This design was run with a modified .lib file in place of the original IHP SG13G2 PDK's. Gate delays, capacitances and power were changed (see the excerpt below), so these are not the results of the original IHP SG13G2. The PDK's .lef, .gds and wire RC files are unchanged.

===== src/rtl/gpio_cond_pkg.sv =====
// Shared constants for the GPIO input conditioner.
// The wrapper ties dbnc_limit to GPIO_COND_DBNC_DEFAULT.
package gpio_cond_pkg;

    localparam int GPIO_COND_WIDTH       = 11;
    localparam int GPIO_COND_SYNC_STAGES = 2;
    localparam int GPIO_COND_DBNC_W      = 8;

    localparam logic [GPIO_COND_DBNC_W-1:0] GPIO_COND_DBNC_DEFAULT = 8'd15;

    typedef enum logic [1:0] {
        EDGE_NONE = 2'b00,
        EDGE_RISE = 2'b01,
        EDGE_FALL = 2'b10
    } edge_kind_e;

    function automatic edge_kind_e edge_of(input logic prev, input logic next);
        unique case ({prev, next})
            2'b01:   return EDGE_RISE;
            2'b10:   return EDGE_FALL;
            default: return EDGE_NONE;
        endcase
    endfunction

endpackage


===== src/rtl/gpio_cond_bit.sv =====
// One conditioned lane: synchroniser, debounce counter, edge pulses.
// Sticky edge flag present only when GPIO_COND_STICKY_EN is defined.
module gpio_cond_bit
    import gpio_cond_pkg::*;
#(
    parameter int SYNC_STAGES = GPIO_COND_SYNC_STAGES,
    parameter int DBNC_W      = GPIO_COND_DBNC_W
) (
    input  logic              clk_i,
    input  logic              rst_i,
    input  logic              pad_i,
    input  logic              dbnc_en_i,
    input  logic [DBNC_W-1:0] dbnc_limit_i,
    input  logic              flag_clr_i,
    output logic              sig_o,
    output logic              rise_o,
    output logic              fall_o,
    output logic              flag_o
);

    logic [SYNC_STAGES-1:0] sync_q;
    logic                   sync_bit;
    logic                   stable_q, stable_d;
    logic [DBNC_W-1:0]      cnt_q, cnt_d;
    logic                   rise_q, rise_d;
    logic                   fall_q, fall_d;
    edge_kind_e             edge_k;

    assign sync_bit = sync_q[SYNC_STAGES-1];

    always_ff @(posedge clk_i) begin
        if (rst_i) begin
            sync_q <= '0;
        end else begin
            sync_q <= {sync_q[SYNC_STAGES-2:0], pad_i};
        end
    end

    // '>=' keeps a lowered limit from stranding the counter above it
    always_comb begin
        stable_d = stable_q;
        cnt_d    = '0;
        if (!dbnc_en_i) begin
            stable_d = sync_bit;
        end else if (sync_bit != stable_q) begin
            if (cnt_q >= dbnc_limit_i) begin
                stable_d = sync_bit;
            end else begin
                cnt_d = cnt_q + 1'b1;
            end
        end
    end

    always_comb begin
        edge_k = edge_of(stable_q, stable_d);
        rise_d = (edge_k == EDGE_RISE);
        fall_d = (edge_k == EDGE_FALL);
    end

    always_ff @(posedge clk_i) begin
        if (rst_i) begin
            stable_q <= 1'b0;
            cnt_q    <= '0;
            rise_q   <= 1'b0;
            fall_q   <= 1'b0;
        end else begin
            stable_q <= stable_d;
            cnt_q    <= cnt_d;
            rise_q   <= rise_d;
            fall_q   <= fall_d;
        end
    end

    assign sig_o  = stable_q;
    assign rise_o = rise_q;
    assign fall_o = fall_q;

`ifdef GPIO_COND_STICKY_EN
    logic flag_q, flag_d;

    // a pulse in the same cycle as a clear keeps the flag set
    always_comb begin
        flag_d = rise_q | fall_q | (flag_q & ~flag_clr_i);
    end

    always_ff @(posedge clk_i) begin
        if (rst_i) begin
            flag_q <= 1'b0;
        end else begin
            flag_q <= flag_d;
        end
    end

    assign flag_o = flag_q;
`else
    logic unused_clr;
    assign unused_clr = flag_clr_i;
    assign flag_o     = 1'b0;
`endif

endmodule


===== src/rtl/gpio_in_conditioner.sv =====
// GPIO pad input conditioner feeding user_proj_timer.io_in.
// Define GPIO_COND_STICKY_EN to build the sticky edge_flag register.
module gpio_in_conditioner
    import gpio_cond_pkg::*;
#(
    parameter int WIDTH       = GPIO_COND_WIDTH,
    parameter int SYNC_STAGES = GPIO_COND_SYNC_STAGES,
    parameter int DBNC_W      = GPIO_COND_DBNC_W
) (
    input  logic              wb_clk_i,
    input  logic              wb_rst_i,
    input  logic [WIDTH-1:0]  pad_in,
    input  logic [WIDTH-1:0]  dbnc_en,
    input  logic [DBNC_W-1:0] dbnc_limit,
    input  logic [WIDTH-1:0]  flag_clr,
    output logic [WIDTH-1:0]  sig_out,
    output logic [WIDTH-1:0]  rise_pulse,
    output logic [WIDTH-1:0]  fall_pulse,
    output logic [WIDTH-1:0]  edge_flag
);

    for (genvar i = 0; i < WIDTH; i++) begin : g_lane
        gpio_cond_bit #(
            .SYNC_STAGES (SYNC_STAGES),
            .DBNC_W      (DBNC_W)
        ) u_bit (
            .clk_i        (wb_clk_i),
            .rst_i        (wb_rst_i),
            .pad_i        (pad_in[i]),
            .dbnc_en_i    (dbnc_en[i]),
            .dbnc_limit_i (dbnc_limit),
            .flag_clr_i   (flag_clr[i]),
            .sig_o        (sig_out[i]),
            .rise_o       (rise_pulse[i]),
            .fall_o       (fall_pulse[i]),
            .flag_o       (edge_flag[i])
        );
    end

endmodule


===== config.mk =====
export PLATFORM = ihp-sg13g2
export DESIGN_NAME = gpio_in_conditioner
export DESIGN_NICKNAME = d
export VERILOG_FILES = /design/src/rtl/gpio_cond_pkg.sv /design/src/rtl/gpio_cond_bit.sv /design/src/rtl/gpio_in_conditioner.sv
export SDC_FILE = /design/constraint.sdc
export NUM_CORES = 1
export LEC_CHECK = 0
export BUFFER_PORTS_ARGS = -buffer_cell sg13g2_buf_2
export CORE_ASPECT_RATIO = 1.1
export CORE_UTILIZATION = 45
export CTS_BUF_LIST = sg13g2_buf_4 sg13g2_buf_8 sg13g2_buf_16
export CTS_CLUSTER_DIAMETER = 30
export DETAILED_ROUTE_END_ITERATION = 16
export LIB_FILES = /design/modified/sg13g2_stdcell_typ_1p20V_25C.lib
export PLACE_DENSITY = 0.61
export SLEW_MARGIN = 10
export SYNTH_ARGS = -nofsm -noshare
export SYNTH_HDL_FRONTEND = slang
export SYNTH_SLANG_ARGS = --single-unit

===== constraint.sdc =====
create_clock -name wb_clk_i -period 1.6 [get_ports wb_clk_i]
set_input_delay 0.08 -clock wb_clk_i [delete_from_list [all_inputs] [get_ports wb_clk_i]]
set_output_delay 0.08 -clock wb_clk_i [all_outputs]
set_load 0.02 [all_outputs]

===== ihp-sg13g2_excerpts/config.mk =====
# From ihp-sg13g2/config.mk (excerpt)
# The design's config.mk overrides what is set with ?=.
export DONT_USE_CELLS += \
sg13g2_lgcp_1 \
sg13g2_sighold \
sg13g2_slgcp_1 \
sg13g2_dfrbp_2
export IO_PLACER_V ?= Metal2
export IO_PLACER_H ?= Metal3
export CORE_MARGIN ?= 17.5
export PLACE_DENSITY ?= 0.65
export MIN_ROUTING_LAYER    ?= Metal2
export MAX_ROUTING_LAYER    ?= Metal5

===== ihp-sg13g2_excerpts/tech.lef =====
# From ihp-sg13g2/lef/sg13g2_tech.lef (excerpt)
LAYER Metal1
  TYPE ROUTING ;
  DIRECTION HORIZONTAL ;
  PITCH 0.42 ;
  WIDTH 0.16 ;
END Metal1
LAYER Metal2
  TYPE ROUTING ;
  DIRECTION VERTICAL ;
  PITCH 0.48 ;
  WIDTH 0.20 ;
END Metal2
LAYER Metal3
  TYPE ROUTING ;
  DIRECTION HORIZONTAL ;
  PITCH 0.42 ;
  WIDTH 0.20 ;
END Metal3
LAYER Metal4
  TYPE ROUTING ;
  DIRECTION VERTICAL ;
  PITCH 0.48 ;
  WIDTH 0.20 ;
END Metal4
LAYER Metal5
  TYPE ROUTING ;
  DIRECTION HORIZONTAL ;
  PITCH 0.42 ;
  WIDTH 0.20 ;
END Metal5
# From ihp-sg13g2/lef/sg13g2_stdcell.lef (excerpt)
SITE CoreSite
  CLASS CORE ;
  SIZE 0.48 BY 3.78 ;
END CoreSite

===== ihp-sg13g2_excerpts/setRC.tcl =====
# From ihp-sg13g2/setRC.tcl (excerpt)
# Resistance in kohm and capacitance in pF, per um of wire. Final timing uses extracted values instead.
set_layer_rc -layer Metal2 -resistance 2.53519E-03 -capacitance 1.69121E-04
set_layer_rc -layer Metal3 -resistance 1.54329E-03 -capacitance 1.82832E-04
set_layer_rc -layer Metal4 -resistance 6.31424E-04 -capacitance 1.66454E-04
set_layer_rc -layer Metal5 -resistance 6.84051E-04 -capacitance 8.57431E-05
set_wire_rc -signal -resistance 2.07259E-03 -capacitance 1.73072E-04
set_wire_rc -clock -resistance 2.48603E-03 -capacitance 1.44812E-04

===== ihp-sg13g2_excerpts/modified/cells.lib =====
/* modified .lib (not the original values) */
/* An excerpt, not the whole library; the values are the modified ones that the flow read. Cells:
   for some kinds of gate, the type with the most total area after synthesis of the first run. Some
   cells of the worst setup path after layout of the first run are included. Delay tables are given
   for some arcs of that path, cut to the rows and columns near its slews and loads. Where several
   tables fit an arc's edges, the slowest sets its delay; tables that set no delay on this path are
   left out. The other tables are samples, cut to their first index points. Everything else is left
   out. */
/* /design/modified/sg13g2_stdcell_typ_1p20V_25C.lib (modified) */
library (sg13g2_stdcell_typ_1p20V_25C) {
  delay_model : table_lookup;
  capacitive_load_unit (1,pf);
  leakage_power_unit : "1pW";
  time_unit : "1ns";
  voltage_unit : "1V";
  nom_voltage : 1.2;
  power_lut_template (POWER_7x7ds1) {
    variable_1 : input_transition_time;
    variable_2 : total_output_net_capacitance;
  }
  lu_table_template (TIMING_DELAY_7x7ds1) {
    variable_1 : input_net_transition;
    variable_2 : total_output_net_capacitance;
  }
  power_lut_template (passive_POWER_7x1ds1) {
    variable_1 : input_transition_time;
  }
  cell (sg13g2_a21oi_1) {
    area : 9.072;
    cell_leakage_power : 155.689;
    pin (Y) {
      direction : "output";
      function : "!((A1*A2)+B1)";
    }
    pin (A1) {
      direction : "input";
      capacitance : 0.00340573;
      rise_capacitance : 0.00337409;
      fall_capacitance : 0.00343737;
    }
    pin (A2) {
      direction : "input";
      capacitance : 0.00344592;
      rise_capacitance : 0.00349828;
      fall_capacitance : 0.00339357;
    }
    pin (B1) {
      direction : "input";
      capacitance : 0.00325247;
      rise_capacitance : 0.00333214;
      fall_capacitance : 0.0031728;
    }
  }
  cell (sg13g2_a221oi_1) {
    area : 14.5152;
    pin (Y) {
      direction : "output";
      function : "!((A1*A2)+(B1*B2)+C1)";
      timing () {
        related_pin : "B1";
        timing_sense : negative_unate;
        timing_type : combinational;
        when : "(A1 * !A2 * B2 * !C1)";
        cell_fall (TIMING_DELAY_7x7ds1) {
          index_1 ("0.0966, 0.174");
          index_2 ("0.001, 0.0234, 0.039");
          values ( \
            "0.067967, 0.160923, 0.218015", \
            "0.0856327, 0.193794, 0.25384" \
          );
        }
      }
    }
    pin (A1) {
      direction : "input";
      capacitance : 0.0033522;
      rise_capacitance : 0.00332361;
      fall_capacitance : 0.00338079;
    }
    pin (A2) {
      direction : "input";
      capacitance : 0.00339279;
      rise_capacitance : 0.00344736;
      fall_capacitance : 0.00333823;
    }
    pin (B1) {
      direction : "input";
      capacitance : 0.00330472;
      rise_capacitance : 0.00329532;
      fall_capacitance : 0.00331412;
    }
    pin (B2) {
      direction : "input";
      capacitance : 0.00341327;
      rise_capacitance : 0.00348633;
      fall_capacitance : 0.00334021;
    }
    pin (C1) {
      direction : "input";
      capacitance : 0.00322717;
      rise_capacitance : 0.00331471;
      fall_capacitance : 0.00313963;
    }
  }
  cell (sg13g2_and2_1) {
    area : 9.072;
    cell_leakage_power : 125.225;
    pin (X) {
      direction : "output";
      function : "(A*B)";
    }
    pin (A) {
      direction : "input";
      capacitance : 0.00213575;
      rise_capacitance : 0.00213727;
      fall_capacitance : 0.00213422;
    }
    pin (B) {
      direction : "input";
      capacitance : 0.00213034;
      rise_capacitance : 0.00217518;
      fall_capacitance : 0.0020855;
    }
  }
  cell (sg13g2_and3_2) {
    area : 12.7008;
    pin (X) {
      direction : "output";
      function : "(A*B*C)";
      timing () {
        related_pin : "C";
        timing_sense : positive_unate;
        timing_type : combinational;
        cell_rise (TIMING_DELAY_7x7ds1) {
          index_1 ("0.0966, 0.174, 0.3294");
          index_2 ("0.001, 0.0468");
          values ( \
            "0.198442, 0.312602", \
            "0.227732, 0.343483", \
            "0.27397, 0.394079" \
          );
        }
      }
    }
    pin (A) {
      direction : "input";
      capacitance : 0.00214575;
      rise_capacitance : 0.00214261;
      fall_capacitance : 0.00214888;
    }
    pin (B) {
      direction : "input";
      capacitance : 0.00212013;
      rise_capacitance : 0.0021595;
      fall_capacitance : 0.00208076;
    }
    pin (C) {
      direction : "input";
      capacitance : 0.00212339;
      rise_capacitance : 0.00217221;
      fall_capacitance : 0.00207456;
    }
  }
  cell (sg13g2_buf_1) {
    area : 7.2576;
    cell_leakage_power : 93.7694;
    pin (X) {
      direction : "output";
      function : "A";
      timing () {
        related_pin : "A";
        timing_sense : positive_unate;
        timing_type : combinational;
        cell_rise (TIMING_DELAY_7x7ds1) {
          index_1 ("0.0186, 0.0966");
          index_2 ("0.001, 0.0234, 0.039");
          values ( \
            "0.0626231, 0.145297, 0.200203", \
            "0.104548, 0.188027, 0.243023" \
          );
        }
      }
    }
    pin (A) {
      direction : "input";
      capacitance : 0.00199178;
      rise_capacitance : 0.0020176;
      fall_capacitance : 0.00196596;
    }
  }
  cell (sg13g2_dfrbpq_1) {
    area : 48.9888;
    cell_leakage_power : 464.57;
    pin (Q) {
      direction : "output";
      function : "IQ";
      timing () {
        related_pin : "CLK";
        timing_sense : non_unate;
        timing_type : rising_edge;
        cell_fall (TIMING_DELAY_7x7ds1) {
          index_1 ("0.0186, 0.0966, 0.174");
          index_2 ("0.001, 0.0234");
          values ( \
            "0.215999, 0.292765", \
            "0.268652, 0.345594", \
            "0.304048, 0.38095" \
          );
        }
      }
    }
    pin (CLK) {
      direction : "input";
      capacitance : 0.00285277;
      rise_capacitance : 0.00305843;
      fall_capacitance : 0.00261283;
      internal_power () {
        rise_power (passive_POWER_7x1ds1) {
          index_1 ("0.0186, 0.0966");
          values ( \
            "0.0124829, 0.0120464" \
          );
        }
      }
    }
    pin (D) {
      direction : "input";
      capacitance : 0.00146221;
      rise_capacitance : 0.00145182;
      fall_capacitance : 0.00147261;
    }
    pin (RESET_B) {
      direction : "input";
      capacitance : 0.00523926;
      rise_capacitance : 0.00524949;
      fall_capacitance : 0.00523073;
    }
    ff (IQ,IQN) {
      clear : "RESET_B'";
      clocked_on : "CLK";
      next_state : "D";
    }
  }
  cell (sg13g2_inv_1) {
    area : 5.4432;
    cell_leakage_power : 56.0728;
    pin (Y) {
      direction : "output";
      function : "!(A)";
      timing () {
        related_pin : "A";
        timing_sense : negative_unate;
        timing_type : combinational;
        cell_rise (TIMING_DELAY_7x7ds1) {
          index_1 ("0.0186, 0.0966, 0.174");
          index_2 ("0.001, 0.0234, 0.039");
          values ( \
            "0.0263228, 0.108668, 0.164015", \
            "0.0509868, 0.163045, 0.220598", \
            "0.0633079, 0.206118, 0.270383" \
          );
        }
      }
    }
    pin (A) {
      direction : "input";
      capacitance : 0.00298215;
      rise_capacitance : 0.00303597;
      fall_capacitance : 0.00292834;
    }
  }
  cell (sg13g2_mux2_1) {
    area : 18.144;
    cell_leakage_power : 231.559;
    pin (X) {
      direction : "output";
      function : "(!S*A0)+(S*A1)";
      timing () {
        related_pin : "S";
        timing_sense : negative_unate;
        timing_type : combinational;
        when : "(A0 * !A1)";
        cell_fall (TIMING_DELAY_7x7ds1) {
          index_1 ("0.0966, 0.174");
          index_2 ("0.001, 0.0234");
          values ( \
            "0.244229, 0.337956", \
            "0.274438, 0.367997" \
          );
        }
      }
    }
    pin (A0) {
      direction : "input";
      capacitance : 0.00333666;
      rise_capacitance : 0.00338761;
      fall_capacitance : 0.0032857;
    }
    pin (A1) {
      direction : "input";
      capacitance : 0.00346153;
      rise_capacitance : 0.00351228;
      fall_capacitance : 0.00341078;
    }
    pin (S) {
      direction : "input";
      capacitance : 0.00606037;
      rise_capacitance : 0.00611591;
      fall_capacitance : 0.00600484;
    }
  }
  cell (sg13g2_nand2b_1) {
    area : 9.072;
    cell_leakage_power : 151.769;
    pin (Y) {
      direction : "output";
      function : "!(!A_N*B)";
      timing () {
        related_pin : "A_N";
        timing_sense : positive_unate;
        timing_type : combinational;
        cell_fall (TIMING_DELAY_7x7ds1) {
          index_1 ("0.0186, 0.0966, 0.174");
          index_2 ("0.001, 0.0234");
          values ( \
            "0.0826984, 0.209466", \
            "0.125213, 0.252763", \
            "0.151589, 0.279531" \
          );
        }
      }
    }
    pin (A_N) {
      direction : "input";
      capacitance : 0.00235429;
      rise_capacitance : 0.00238571;
      fall_capacitance : 0.00232287;
    }
    pin (B) {
      direction : "input";
      capacitance : 0.00317664;
      rise_capacitance : 0.0033009;
      fall_capacitance : 0.00305239;
    }
  }
  cell (sg13g2_nor2_1) {
    area : 7.2576;
    cell_leakage_power : 82.0943;
    pin (Y) {
      direction : "output";
      function : "!(A+B)";
      timing () {
        related_pin : "A";
        timing_sense : negative_unate;
        timing_type : combinational;
        cell_rise (TIMING_DELAY_7x7ds1) {
          index_1 ("0.0186, 0.0966");
          index_2 ("0.001, 0.0234");
          values ( \
            "0.050757, 0.20923", \
            "0.0793888, 0.246888" \
          );
        }
      }
      internal_power () {
        related_pin : "B";
        rise_power (POWER_7x7ds1) {
          index_1 ("0.0186, 0.0966");
          index_2 ("0.001, 0.0234");
          values ( \
            "0.00152439, 0.00180951", \
            "0.00146746, 0.00163666" \
          );
        }
      }
    }
    pin (A) {
      direction : "input";
      capacitance : 0.00261498;
      rise_capacitance : 0.00259047;
      fall_capacitance : 0.00263949;
    }
    pin (B) {
      direction : "input";
      capacitance : 0.00251039;
      rise_capacitance : 0.00257378;
      fall_capacitance : 0.00244699;
    }
  }
  cell (sg13g2_o21ai_1) {
    area : 9.072;
    cell_leakage_power : 138.038;
    pin (Y) {
      direction : "output";
      function : "!((A1+A2)*B1)";
      timing () {
        related_pin : "A2";
        timing_sense : negative_unate;
        timing_type : combinational;
        cell_rise (TIMING_DELAY_7x7ds1) {
          index_1 ("0.0186, 0.0966");
          index_2 ("0.001, 0.0234");
          values ( \
            "0.0760289, 0.281273", \
            "0.114267, 0.32759" \
          );
        }
      }
    }
    pin (A1) {
      direction : "input";
      capacitance : 0.0034727;
      rise_capacitance : 0.00356811;
      fall_capacitance : 0.00337729;
    }
    pin (A2) {
      direction : "input";
      capacitance : 0.00344082;
      rise_capacitance : 0.00363337;
      fall_capacitance : 0.00324827;
    }
    pin (B1) {
      direction : "input";
      capacitance : 0.00330592;
      rise_capacitance : 0.00339861;
      fall_capacitance : 0.00321323;
    }
  }
  cell (sg13g2_or3_1) {
    area : 12.7008;
    cell_leakage_power : 230.434;
    pin (X) {
      direction : "output";
      function : "(A+B+C)";
      timing () {
        related_pin : "A";
        timing_sense : positive_unate;
        timing_type : combinational;
        cell_rise (TIMING_DELAY_7x7ds1) {
          index_1 ("0.0186, 0.0966, 0.174");
          index_2 ("0.001, 0.0234");
          values ( \
            "0.0968346, 0.198296", \
            "0.158163, 0.260215", \
            "0.199858, 0.303549" \
          );
        }
      }
    }
    pin (A) {
      direction : "input";
      capacitance : 0.002698;
      rise_capacitance : 0.002709;
      fall_capacitance : 0.00268701;
    }
    pin (B) {
      direction : "input";
      capacitance : 0.00262874;
      rise_capacitance : 0.00266696;
      fall_capacitance : 0.00259052;
    }
    pin (C) {
      direction : "input";
      capacitance : 0.0024992;
      rise_capacitance : 0.00259937;
      fall_capacitance : 0.00239905;
    }
  }
  cell (sg13g2_tiehi) {
    area : 7.2576;
    cell_leakage_power : 87.0991;
    pin (L_HI) {
      direction : "output";
      function : "1";
    }
  }
  cell (sg13g2_xnor2_1) {
    area : 14.5152;
    cell_leakage_power : 346.685;
    pin (Y) {
      direction : "output";
      function : "!(A^B)";
      timing () {
        related_pin : "A";
        timing_sense : non_unate;
        timing_type : combinational;
        cell_rise (TIMING_DELAY_7x7ds1) {
          index_1 ("0.0186, 0.0966");
          index_2 ("0.001, 0.0234, 0.039");
          values ( \
            "0.0761545, 0.260981, 0.386886", \
            "0.114713, 0.306016, 0.432431" \
          );
        }
      }
      internal_power () {
        related_pin : "B";
        rise_power (POWER_7x7ds1) {
          index_1 ("0.0186, 0.0966, 0.174");
          index_2 ("0.001, 0.0234");
          values ( \
            "0.00588645, 0.00586198", \
            "0.00563693, 0.00575359", \
            "0.00564106, 0.0057639" \
          );
        }
      }
    }
    pin (A) {
      direction : "input";
      capacitance : 0.0047223;
      rise_capacitance : 0.00475018;
      fall_capacitance : 0.00469442;
    }
    pin (B) {
      direction : "input";
      capacitance : 0.00427418;
      rise_capacitance : 0.00429207;
      fall_capacitance : 0.00425629;
    }
  }
}

Results with the modified .lib:
Word-level counts from Yosys, hierarchy flattened
Index checks and enable logic that the tools add are counted.
Widths: inputs -> output; s select.
{"block": "totals", "register_bits": 143, "inputBits": 43, "out_inout_bits": 44, "elab_cells": 209}
{"block": "classes", "add_sub_neg": 11, "magnitude_cmp": 11, "eq_ne": 55, "mux": 44, "bitwise_logic": 22, "reduce_logical": 11}
{"cell": "$add 8x1->8 const B", "n": 11}
{"cell": "$ge 8x8->1", "n": 11}
{"cell": "$eq 2x1->1 const B", "n": 22}
{"cell": "$eq 2x2->1 const B", "n": 22}
{"cell": "$pmux 2 s2", "n": 11}
{"cell": "$reduce_or 4->1", "n": 11}
{"cell": "$mux 1", "n": 33}
{"cell": "$not 1->1", "n": 22}
{"cell": "$ne 1x1->1", "n": 11}

Logic depth before layout (Yosys ltp)
Gate-level depths: netlist of the first run.
{"block": "depth", "depth_word": 7, "depth_mapped": 9}

Hierarchy
From an unflattened synthesis of the first run, not the netlist that was laid out.
{"block": "hier_totals", "hier_cells": 796, "area_unflattened_um2": 13848.6}
{"mod": "gpio_cond_bit at g_lane[0].u_bit ...", "n_inst": 10, "cells_per_inst": 72, "area_each_um2": 1260.9, "seq_area_each_um2": 636.9}
{"mod": "gpio_cond_bit at g_lane[9].u_bit", "n_inst": 1, "cells_per_inst": 76, "area_each_um2": 1239.2, "seq_area_each_um2": 636.9}

Least setup slack after synthesis of the first run
OpenSTA, ideal clock, no wires.
{"block": "synth_timing", "kind": "register -> register", "from": "reg g_lane[1].u_bit.cnt_q[6]", "to": "reg g_lane[1].u_bit.cnt_q[4]", "t_arrival_ps": 1279, "required_time_ps": 1427, "path_slack_ps": 148, "stages_incl_launch_ff": 9, "n_path_buf": 2, "period_less_slack_ps": 1452, "path_cell_list": "dfrbpq_1 > buf_8 > nand2b_1 > nand3_1 > nand2b_1 > nor4_2 > nand3b_1 > buf_8 > nor2_1"}
{"block": "synth_between", "elab_chain_len": 2}
{"item": "start: declaration", "line_no": "gpio_cond_bit.sv:24", "text": "logic [DBNC_W-1:0] cnt_q, cnt_d;"}
{"item": "start signal: assignment", "line_no": "gpio_cond_bit.sv:68", "text": "cnt_q <= cnt_d;"}
{"item": "$ge 8x8->1", "line_no": "gpio_cond_bit.sv:46", "text": "if (cnt_q >= dbnc_limit_i) begin"}
{"item": "$reduce_or 4->1 (no line)"}
Every way passes these cells.
A chain may end at the register's enable or synchronous reset.

Worst setup path in the final report of the first run
{"block": "layout_timing", "from": "reg g_lane[6].u_bit.cnt_q[0]", "to": "reg g_lane[6].u_bit.stable_q"}
{"block": "layout_between", "elab_chain_len": 4}
{"item": "start: declaration", "line_no": "gpio_cond_bit.sv:24"}
{"item": "start signal: assignment", "line_no": "gpio_cond_bit.sv:68"}
{"item": "$ge 8x8->1", "line_no": "gpio_cond_bit.sv:46"}
{"item": "$mux 1", "line_no": "gpio_cond_bit.sv:46"}
{"item": "$mux 1", "line_no": "gpio_cond_bit.sv:45", "text": "end else if (sync_bit != stable_q) begin"}
{"item": "$mux 1", "line_no": "gpio_cond_bit.sv:43", "text": "if (!dbnc_en_i) begin"}
{"item": "end signal: assignment", "line_no": "gpio_cond_bit.sv:67", "text": "stable_q <= stable_d;"}
{"item": "end: declaration", "line_no": "gpio_cond_bit.sv:23", "text": "logic stable_q, stable_d;"}
Every way passes these cells.

The excerpt's cells in the synthesized netlist of the first run
{"cell_type": "dfrbpq_1", "n": 143, "area_um2": 7005.4}
{"cell_type": "nor2_1", "n": 124, "area_um2": 899.9}
{"cell_type": "xnor2_1", "n": 52, "area_um2": 754.8}
{"cell_type": "nand2b_1", "n": 80, "area_um2": 725.8}
{"cell_type": "buf_1", "n": 64, "area_um2": 464.5}
{"cell_type": "a21oi_1", "n": 41, "area_um2": 372.0}
{"cell_type": "o21ai_1", "n": 31, "area_um2": 281.2}
{"cell_type": "inv_1", "n": 47, "area_um2": 255.8}
{"cell_type": "a221oi_1", "n": 16, "area_um2": 232.2}
{"cell_type": "mux2_1", "n": 8, "area_um2": 145.2}
{"cell_type": "and2_1", "n": 3, "area_um2": 27.2}
{"cell_type": "or3_1", "n": 1, "area_um2": 12.7}
{"cell_type": "tiehi", "n": 1, "area_um2": 7.3}
{"cell_type": "other types (20)", "n": 258, "area_um2": 2712.2}
{"cell_type": "total", "n": 869, "area_um2": 13896.1}

Worst setup path after layout of the first run, arc by arc
Extracted parasitics: loads include the wires, and delays are computed at the effective capacitance, not at the whole load.
{"block": "layout_launch", "kind": "register -> register", "launch_clk_at_ns": 0.4617}
{"cell_type": "dfrbpq_1", "pins": "CLK -> Q", "edges": "rise -> fall", "input_wire_delay_ns": 0.0000, "input_transition_ns": 0.0296, "fanout": 2, "output_load_pF": 0.0049, "cell_delay_ns": 0.2368}
{"cell_type": "nand2b_1", "pins": "A_N -> Y", "edges": "fall -> fall", "input_wire_delay_ns": 0.0000, "input_transition_ns": 0.0348, "fanout": 2, "output_load_pF": 0.0083, "cell_delay_ns": 0.1329}
{"cell_type": "a221oi_1", "pins": "B2 -> Y", "edges": "fall -> rise", "input_wire_delay_ns": 0.0000, "input_transition_ns": 0.0840, "fanout": 1, "output_load_pF": 0.0052, "cell_delay_ns": 0.1490}
{"cell_type": "a221oi_1", "pins": "B1 -> Y", "edges": "rise -> fall", "input_wire_delay_ns": 0.0000, "input_transition_ns": 0.1179, "fanout": 1, "output_load_pF": 0.0046, "cell_delay_ns": 0.0882}
{"cell_type": "o21ai_1", "pins": "A2 -> Y", "edges": "fall -> rise", "input_wire_delay_ns": 0.0000, "input_transition_ns": 0.0788, "fanout": 2, "output_load_pF": 0.0112, "cell_delay_ns": 0.2018}
{"cell_type": "and3_2", "pins": "C -> X", "edges": "rise -> rise", "input_wire_delay_ns": 0.0002, "input_transition_ns": 0.1887, "fanout": 2, "output_load_pF": 0.0259, "cell_delay_ns": 0.2948}
{"cell_type": "mux2_1", "pins": "S -> X", "edges": "rise -> fall", "input_wire_delay_ns": 0.0010, "input_transition_ns": 0.1000, "fanout": 1, "output_load_pF": 0.0021, "cell_delay_ns": 0.2501}
{"block": "layout_capture", "t_arrival_ns": 1.8168, "required_time_ns": 1.8947, "path_slack_ns": 0.0779}

Results with the modified .lib:
==> impl_metrics.yaml, run 1 <==
layout:
  diodes_inserted: 0
  final_core_util: 0.5785
  final_common_cell: "sg13g2_tiehi"
  layout.cells.most_common_list: "sg13g2_tiehi, sg13g2_dfrbpq_1, sg13g2_nor2_1, sg13g2_nand2b_1, sg13g2_buf_2"
  layout-drive-gt1-share: 0.1331
  nFillCells: 1657
  final_net_count: 1202
  flow.area_growth_from_synthesis_pct: 26.16
die:
  fp.coreArea_um2: 30310
  initial_util: 0.4585
  horizontal_extent_of_the_die_um: 202.6
  die_height_um: 219.3
  ios: 87
  placementRows: 48
  taps: 0
  dieArea_um2: 44420
route:
  metal4RoutedLength_um: 420
  drt.antenna.violating_nets: 0
  drc: 0
  drt_first_pass_iters: 5
  routed_wl_um: 23820
  drt-wirelength-per-cell_um: 20.32
  wl_metal3_um: 9140
  avgViaCountPerCell: 5.035
  top_layer_used: "Metal4"
  wl_metal2_um: 14260
  total_via_count_in_the_routed_design: 5901
  drt_first_iter_violations: 303
critical_path:
  timing_worst_setup_path_type: "reg2reg"
  cpMaxStageDelayCell: "sg13g2_and3_2"
  crit_cells: 6
  worst_ep_required_ns: 1.89
  crit_chain: "nand2b_1 -> a221oi_1 -> a221oi_1 -> o21ai_1 -> and3_2 -> mux2_1"
  critPathTopFamily: "compound AO/OA/AOI/OAI gates"
  start_kind: "flop"
  endpoint_kind: "flop"
  arrival_ns: 1.82
  worst_path_largest_cell_delay_ns: 0.29
  timing.critical_path.fanout_max: 2
  timing.critical_path.mode_cell: "sg13g2_a221oi_1"
  cp.buffers_inverters: 0
  worst_reg2reg_path_length_in_cells: 6
global_routing:
  grt_remaining_overflow: 0
  grt_max_degree: 17
  initial_antenna_violation_count: 0
  globalRouteTotalUtil: 0.07508
  grt_pass1_wl_um: 38400
  first_global_vias: 6034
clock_network:
  clkLatencyLatePin_ns: 0.47
  clock_tree.buffer_depth: 3
  root_buffer: "sg13g2_buf_8"
  cts_tree: "done"
  cts_inserted_buffers: 49
  clkTransAtPathRegs_ns: 0.03
  cts.sinks: 143
  ctsHtreeMaxLevel: 5
timing:
  slew_headroom: 0.9011
  setup_viol_count_final: 0
  fanout_violations: 1
  skew_ns: 0.007335
  final_hold_viol_count: 0
  layout_setup_ws_ns: 0.07794
  drv_slew: 0
  fin_crit_sh: 0.9513
  worst_hold_margin_ns: 0.01420
  rsz0062_at_grt: "yes"
  min_period_ns: 1.522
  max_slew.worst_pin.slew_ns: 0.2480
  timing.fmax_ghz: 0.6570
placement:
  port_buffers: 64
  dpl.hpwl_um: 17880
  post-place-ws_ns: -0.01408
  finalWeightedCongestion: 0.4970
run:
  cap_violations: 0
logic_synthesis:
  syn-mean-instance-area_um2: 15.99
  syn_warnings: 1
  netlist.top_cell.by_area: "sg13g2_dfrbpq_1"
  ys_types: 33
  synth_seq_area_share: 0.5041
  syn_inst: 869
  netlist_top_cells_area: "sg13g2_dfrbpq_1, sg13g2_nor2_1, sg13g2_xnor2_1"
  synth.ff_latch_count: 143
  synthesis.area_um2: 13900
  synth_top_area_frac: 0.5041
worst_hold_path:
  worst_hold_path_type: "in2reg"
  min_delay_path_depth: 4
run_status:
  violations: "fanout limit"
  outcome: "finished with violations"
power_and_ir_drop:
  power.density_nw_per_um2: 572.5
  leakagePower_nw: 1239
  power.ir.vdd_worst_v: 0.008410
-- final timing paths --
check	from	slack (ns)	endpoint
worst max register to register	g_lane[6].u_bit.cnt_q[0]$_SDFF_PP0_	0.08	g_lane[6].u_bit.sig_o$_SDFF_PP0_
worst min-delay path	dbnc_en[6]	0.01	g_lane[6].u_bit.cnt_q[7]$_SDFF_PP0_
worst max-delay path	g_lane[6].u_bit.cnt_q[0]$_SDFF_PP0_	0.08	g_lane[6].u_bit.sig_o$_SDFF_PP0_
worst min register to register	g_lane[3].u_bit.sync_q[0]$_SDFF_PP0_	0.35	g_lane[3].u_bit.sync_q[1]$_SDFF_PP0_
-- per-layer routing --
metal / GRT usage / up-vias
Metal5: 0 / -
Metal4: 0.0006060 / 0
Metal3: 0.1041 / 73
Metal2: 0.2084 / 2511
Metal1: - / 3317
-- synthesized netlist by cell type (all sizes together) --
library cell / n
buf: 98
nand3b: 2
mux2: 8
nand2: 38
a21o: 14
inv: 49
nand3: 29
nand4: 16
tielo: 1
tiehi: 1
o21ai: 31
or2: 1
and2: 3
a21oi: 41
xor2: 26
a22oi: 10
xnor2: 52
a221oi: 16
nor4: 4
and3: 2
nor2: 124
nor3: 14
and4: 1
dfrbpq: 143
or3: 1
nor2b: 63
nand2b: 81
-- power by group --
part	switching [mW]	total (mW)	internal, mW
Clock	1.23	4.12	2.89
Sequential	0.0153	5.53	5.52
Combinational	0.220	0.386	0.165
-- through the flow --
step | total power [mW] | TNS, ns | cell area [um2] | instances
2_1_floorplan | 5.830 | 0 | 15000 | 1021
3_3_place_gp | 5.943 | -0.001925 | 15640 | 1089
3_5_place_dp | 5.947 | -0.03878 | 15640 | 1089
4_1_cts | 10.10 | 0 | 17470 | 1168
5_1_grt | 10.32 | -0.02633 | 17530 | 1172
6_report | 10.04 | 0 | 17530 | 1172
-- cell families (layout without fill, tap and decap cells) --
logic type / after synthesis / count (layout) / synth area share
and+or+nand+nor: 379 / 379 / 0.2318
buffers and inverters: 147 / 298 / 0.08683
DFF: 143 / 143 / 0.5041
AOI/OAI and AO/OA: 112 / 112 / 0.08432
xor gates and xnor gates: 78 / 78 / 0.08147
muxes: 8 / 8 / 0.01045
other: 2 / 154 / 0.001045
-- state kept, by name, summed over array words and instances (netlist names) --
name / cells
g_lane.u_bit.cnt_q: 88
g_lane.u_bit.fall_o: 11
g_lane.u_bit.rise_o: 11
g_lane.u_bit.sig_o: 11
g_lane.u_bit.sync_q: 22
-- repair_timing --
item                                   CTS  global route
setup endpoints to repair                0            36
endpoints found under the hold margin   18             0
setup buffers                            0             4
hold buffers                            15             0
resized for setup                        0            11
-- cell type report --
| type | instances | area, um2 | area share |
|---|---|---|---|
| clock buffer | 49 | 1504 | 0.08579 |
| clock inverter | 15 | 81.65 | 0.004657 |
| inverter | 49 | 272.2 | 0.01552 |
| multi-input combinational | 577 | 5681 | 0.3240 |
| sequential | 143 | 7011 | 0.3999 |
| tie | 154 | 1118 | 0.06375 |
| timing repair buffer | 185 | 1865 | 0.1064 |
-- worst reg2reg max path: stages, from the launching register on --
cell             delay (ns)
sg13g2_dfrbpq_1        0.24
sg13g2_nand2b_1        0.13
sg13g2_a221oi_1        0.15
sg13g2_a221oi_1        0.09
sg13g2_o21ai_1         0.20
sg13g2_and3_2          0.29
sg13g2_mux2_1          0.25
Power figures use the tool's default switching activity.
==> run 2, diff against run 1 <==
==> constraint.sdc (replaced) <==
create_clock -name wb_clk_i -period 1.6 [get_ports wb_clk_i]
set_input_delay 0 -clock wb_clk_i [delete_from_list [all_inputs] [get_ports wb_clk_i]]
set_output_delay 0 -clock wb_clk_i [all_outputs]
set_load 0.02 [all_outputs]
Results with the modified .lib:
==> run 2 against run 1 <==
Net effect:
- the run still ends with fanout limit unresolved
- sequential cell count is the same
- final area grew 0.65%
- hold slack gained 0.026 ns
- non-clock buffer count grew 16
- register-to-register slack lost 0.06 ns
- cell count grew 1.4%
- clock skew grew 0.016 ns
- global-route usage shrank 0.14 points
- die area is the same
- critical endpoint is now g_lane[1].u_bit.sig_o$_SDFF_PP0_
- largest power group unchanged
- highest routed layer unchanged
==> impl_metrics.yaml, run 2 (same netlist as run 1, synthesis figures left out) <==
critical_path:
  timing.critical_path.fanout_max: 2
  arrival_ns: 1.88
  worst_path_largest_cell_delay_ns: 0.27
  cpMaxStageDelayCell: "sg13g2_dfrbpq_2"
  worst_ep_required_ns: 1.89
  critPathTopFamily: "simple AND/OR/NAND/NOR gates"
  crit_chain: "nand2b_2 -> nand3_1 -> nand2b_1 -> nor4_2 -> buf_2 -> buf_1 -> or3_1 -> a21oi_1"
  cp.buffers_inverters: 2
  endpoint_kind: "flop"
  timing_worst_setup_path_type: "reg2reg"
  start_kind: "flop"
clock_network:
  cts_inserted_buffers: 49
  clock_tree.buffer_depth: 3
  cts_tree: "done"
  clkTransAtPathRegs_ns: 0.03
  clkLatencyLatePin_ns: 0.47
  root_buffer: "sg13g2_buf_8"
  ctsHtreeMaxLevel: 5
  cts.sinks: 143
global_routing:
  grt_max_degree: 17
  first_global_vias: 5944
  grt_remaining_overflow: 0
  grt_pass1_wl_um: 37670
  initial_antenna_violation_count: 0
  globalRouteTotalUtil: 0.07366
route:
  wl_metal3_um: 9148
  avgViaCountPerCell: 4.977
  routed_wl_um: 23860
  wl_metal2_um: 14150
  drt.antenna.violating_nets: 0
  metal4RoutedLength_um: 557
  total_via_count_in_the_routed_design: 5913
  drc: 0
  drt_first_pass_iters: 4
  drt_first_iter_violations: 254
  drt-wirelength-per-cell_um: 20.08
timing:
  fanout_violations: 1
  fin_crit_sh: 0.9919
  timing.fmax_ghz: 0.6301
  drv_slew: 0
  final_hold_viol_count: 0
  max_slew.worst_pin.slew_ns: 0.3242
  slew_headroom: 0.8707
  skew_ns: 0.02382
  final.setup.tns_ns: 0
  min_period_ns: 1.587
  rsz0062_at_grt: "yes"
  setup_viol_count_final: 0
layout:
  flip_flop_count_of_the_largest_register_after_layout: 88
  flow.area_growth_from_synthesis_pct: 26.99
  nFillCells: 1675
  final_net_count: 1218
  layout-drive-gt1-share: 0.1364
  biggestRegsByFlops: "g_lane.u_bit.cnt_q x88, g_lane.u_bit.sync_q x22"
  layout.cells.most_common_list: "sg13g2_tiehi, sg13g2_dfrbpq_1, sg13g2_nor2_1, sg13g2_buf_2, sg13g2_buf_1"
  final_common_cell: "sg13g2_tiehi"
  largest_register: "g_lane.u_bit.cnt_q"
  diodes_inserted: 0
  finalInstanceArea_um2: 17650
die:
  taps: 0
  horizontal_extent_of_the_die_um: 202.6
  placementRows: 48
  initial_util: 0.4585
  dieArea_um2: 44420
  fp.coreArea_um2: 30310
  ios: 87
  die_height_um: 219.3
worst_hold_path:
  worst_hold_path_type: "in2reg"
placement:
  port_buffers: 64
  dpl.hpwl_um: 18040
  placedInstanceArea_um2: 15570
  finalWeightedCongestion: 0.4953
power_and_ir_drop:
  leakagePower_nw: 1217
  power.ir.vdd_worst_v: 0.008191
  power.density_nw_per_um2: 568.0
run_status:
  violations: "fanout limit"
  outcome: "finished with violations"
run:
  cap_violations: 0
## run 2: cell count changes in the layout (fill, tap and decap cells not counted), sizes merged
cell | before | now
dlygate4sd3 | 15 | 22
buf | 219 | 228
## run 2: repair_timing
item,CTS,global route
hold buffers,21,1
pin swaps,4,16
hold endpoints to repair,41,8
resized for setup,2,19
setup buffers,1,8
endpoints found under the setup margin,6,60
## run 2: area by class of cell
class | count | area (um2) | area share
Inverter | 49 | 270.3 | 0.01532
Sequential cell | 143 | 7009 | 0.3972
Timing Repair Buffer | 201 | 1954 | 0.1107
Multi-Input combinational cell | 577 | 5710 | 0.3236
Clock buffer | 49 | 1504 | 0.08524
Clock inverter | 15 | 81.65 | 0.004627
Tie cell | 154 | 1118 | 0.06334
## run 2: where the power goes
group	internal, mW	switching, mW
Combinational	0.164	0.221
Sequential	5.52	0.0152
Clock	2.88	1.22
## run 2: tightest hold or removal path, delay by kind of cell
kind	cells	cell delay (ns)
buf+inv	2	0.24
compound gates	2	0.09
simple gates	2	0.12
## run 2: final timing paths
kind / from / to / slack, ns / cells after the start
worst min-delay path: dbnc_en[5] / g_lane[5].u_bit.cnt_q[0]$_SDFF_PP0_ / 0.04 / 6
worst min register to register: g_lane[1].u_bit.sync_q[0]$_SDFF_PP0_ / g_lane[1].u_bit.sync_q[1]$_SDFF_PP0_ / 0.35 / 1
worst max register to register: g_lane[1].u_bit.cnt_q[7]$_SDFF_PP0_ / g_lane[1].u_bit.sig_o$_SDFF_PP0_ / 0.01 / 8
worst max-delay path: g_lane[1].u_bit.cnt_q[7]$_SDFF_PP0_ / g_lane[1].u_bit.sig_o$_SDFF_PP0_ / 0.01 / 8
## run 2: through the flow
step | utilization | hold WS, ns | worst slack, ns | power, mW | instances
floorplan | - | 0.1182 | 0.1479 | 5.830 | 1021
global placement | 0.5136 | 0.1987 | -0.02499 | 5.928 | 1093
detailed placement | 0.5136 | 0.2001 | -0.01725 | 5.930 | 1093
CTS | 0.5776 | 0.003586 | 0.001412 | 10.08 | 1179
global route | 0.5823 | 0.03097 | -0.1073 | 10.32 | 1188
finish | 0.5823 | 0.04046 | 0.01296 | 10.02 | 1188
## run 2: routing by layer
| layer | part of all wire | GRT usage |
|---|---|---|
| Metal4 | 0.023 | 0.001212 |
| Metal5 | 0 | 0 |
| Metal3 | 0.38 | 0.1032 |
| Metal2 | 0.59 | 0.2023 |
==> run 3, diff against run 2 <==
- SETUP_SLACK_MARGIN: default -> 0.4
- TNS_END_PERCENT: default -> 5
Results with the modified .lib:
==> run 3 against run 2 <==
Net effect:
- fmax rose by 1.7%
- register-to-register slack improved by 0.03 ns
- the flow still finishes with violations (fanout limit)
- largest power group unchanged
- via count fell by 1.7%
- hold slack improved by 0.11 ns
==> impl_metrics.yaml, run 3 (same netlist as run 1, synthesis figures left out) <==
run_status:
  outcome: "finished with violations"
  violations: "fanout limit"
placement:
  dpl.hpwl_um: 17760
  numPlacedInstances: 1072
  port_buffers: 64
  placedInstanceArea_um2: 15510
  finalWeightedCongestion: 0.4964
route:
  total_via_count_in_the_routed_design: 5814
  drt.antenna.violating_nets: 0
  drt_first_pass_iters: 4
  drc: 0
  drt_first_iter_violations: 203
  avgViaCountPerCell: 4.961
  routed_wl_um: 24570
  drt-wirelength-per-cell_um: 20.96
timing:
  min_period_ns: 1.561
  final_hold_viol_count: 0
  max_slew.worst_pin.slew_ns: 0.3061
  timing.fmax_ghz: 0.6408
  drv_slew: 0
  final.setup.tns_ns: 0
  fin_crit_sh: 0.9754
  rsz0062_at_grt: "yes"
  worst_hold_margin_ns: 0.1520
  slew_headroom: 0.8779
  fanout_violations: 1
  skew_ns: 0.01419
  setup_viol_count_final: 0
global_routing:
  globalRoute.busiestLayer: "Metal2"
  grt_pass1_wl_um: 37840
  globalRouteTotalUtil: 0.07384
  grt_util_metal4: 0
  grt_remaining_overflow: 0
  globalRoutemetal3Util: 0.1025
  initial_antenna_violation_count: 0
  first_global_vias: 5928
  grt_util_metal2: 0.2053
  grt_max_degree: 17
critical_path:
  critical_path.reg2reg.endpoint: "g_lane[3].u_bit.sig_o$_SDFF_PP0_"
  endpoint_kind: "flop"
  worst_path_largest_cell_delay_ns: 0.30
  worst_reg2reg_path_length_in_cells: 7
  r2r_setup_slack_ns: 0.04
  crit_chain: "nand2b_1 -> a21o_1 -> a221oi_1 -> o21ai_1 -> buf_2 -> mux2_1 -> nor2b_1"
  arrival_ns: 1.85
  critPathTopFamily: "compound AO/OA/AOI/OAI gates"
  cp.buffers_inverters: 1
  timing.critical_path.fanout_max: 4
  worst_ep_required_ns: 1.89
  regToRegStartpoint: "g_lane[3].u_bit.cnt_q[0]$_SDFF_PP0_"
  start_kind: "flop"
  timing_worst_setup_path_type: "reg2reg"
  crit_path_start: "g_lane[3].u_bit.cnt_q[0]$_SDFF_PP0_"
  cpMaxStageDelayCell: "sg13g2_o21ai_1"
power_and_ir_drop:
  power.ir.vdd_worst_v: 0.02825
  leakagePower_nw: 1188
  power.density_nw_per_um2: 553.8
  clkPwrFrac: 0.409
  seqPwrFrac: 0.550
  switching_share: 0.1474
  intPower_mw: 8.588
  net-switching-power_mw: 1.484
  p_comb_frac: 0.041
clock_network:
  clock_tree.buffer_depth: 3
  root_buffer: "sg13g2_buf_8"
  cts_inserted_buffers: 49
  cts_tree: "done"
  clkLatencyLatePin_ns: 0.47
  clkTransAtPathRegs_ns: 0.03
  cts.sinks: 143
  ctsHtreeMaxLevel: 5
die:
  initial_util: 0.4585
  ios: 87
  dieArea_um2: 44420
  horizontal_extent_of_the_die_um: 202.6
  die_height_um: 219.3
  placementRows: 48
  fp.coreArea_um2: 30310
  taps: 0
worst_hold_path:
  min_delay_path_depth: 8
  worst_hold_path_type: "in2reg"
  hold_path_startpoint: "dbnc_en[0]"
  hold-path-endpoint: "g_lane[0].u_bit.fall_o$_SDFF_PP0_"
layout:
  layout.cells.non_filler: 1172
  final_core_util: 0.6002
  multi_input_comb_area_um2: 6120
  nFillCells: 1596
  biggestRegsByFlops: "g_lane.u_bit.cnt_q x88, g_lane.u_bit.sync_q x22"
  finalInstanceArea_um2: 18190
  flip_flop_count_of_the_largest_register_after_layout: 88
  layout.cells.most_common_list: "sg13g2_tiehi, sg13g2_dfrbpq_1, sg13g2_nand2b_1, sg13g2_buf_2, sg13g2_nor2_2"
  largest_register: "g_lane.u_bit.cnt_q"
  final_common_cell: "sg13g2_tiehi"
  seq_area_um2: 7056
  diodes_inserted: 0
  flow.area_growth_from_synthesis_pct: 30.89
  final_net_count: 1202
  layout-drive-gt1-share: 0.2534
run:
  cap_violations: 0
## run 3: metrics by stage
stage | power (mW) | setup slack, ns
floorplan | 5.831 | 0.1957
finish | 10.07 | 0.03941
detailed placement | 5.936 | 0.004779
global placement | 5.935 | 0.03383
CTS | 10.10 | 0.02107
global route | 10.37 | -0.08080
## run 3: timing repair
| item | 4_1_cts | 5_1_grt |
|---|---|---|
| endpoints found under the hold margin | 49 | 17 |
| pin swaps | 11 | 120 |
| setup buffers | 10 | 4 |
| endpoints found under the setup margin | 121 | 121 |
| resized for setup | 14 | 149 |
| hold buffers | 20 | 2 |
## run 3: area by class of cell
cell class                      instances  share of cell area
Clock inverter                         15            0.004489
Timing Repair Buffer                  185              0.1114
Tie cell                              154             0.06145
Clock buffer                           49             0.08269
Multi-Input combinational cell        577              0.3365
Sequential cell                       143              0.3879
Inverter                               49             0.01556
## run 3: worst max path at each step
stage,cells past startpoint,to
4_1_cts,7,g_lane[3].u_bit.sig_o$_SDFF_PP0_
5_1_grt,8,g_lane[3].u_bit.cnt_q[3]$_SDFF_PP0_
6_report,7,g_lane[3].u_bit.sig_o$_SDFF_PP0_
2_1_floorplan,7,g_lane[6].u_bit.sig_o$_SDFF_PP0_
3_5_place_dp,7,g_lane[3].u_bit.sig_o$_SDFF_PP0_
3_3_place_gp,7,g_lane[3].u_bit.sig_o$_SDFF_PP0_
## run 3: layer usage
metal	share of wire	up-vias	wire, um
Metal2	0.61	2431	15030
Metal5	0.00028	-	7
Metal3	0.37	53	9202
Metal1	-	3327	-
Metal4	0.013	3	330
## run 3: worst min-delay path, cell delays in order
cell and delay [ns]:
sg13g2_buf_2 0.07, sg13g2_o21ai_1 0.06, sg13g2_a21oi_1 0.05, sg13g2_o21ai_1 0.06
sg13g2_buf_2 0.12, sg13g2_buf_1 0.09, sg13g2_nand2b_1 0.06, sg13g2_nor2_1 0.05
## run 3: power groups by stage
| stage | combinational [mW] | clock (mW) | sequential (mW) |
|---|---|---|---|
| CTS | 0.383 | 4.19 | 5.53 |
| global placement | 0.346 | 0 | 5.59 |
| floorplan | 0.248 | 0 | 5.58 |
| detailed placement | 0.348 | 0 | 5.59 |
| global route | 0.458 | 4.38 | 5.54 |
| finish | 0.412 | 4.12 | 5.54 |
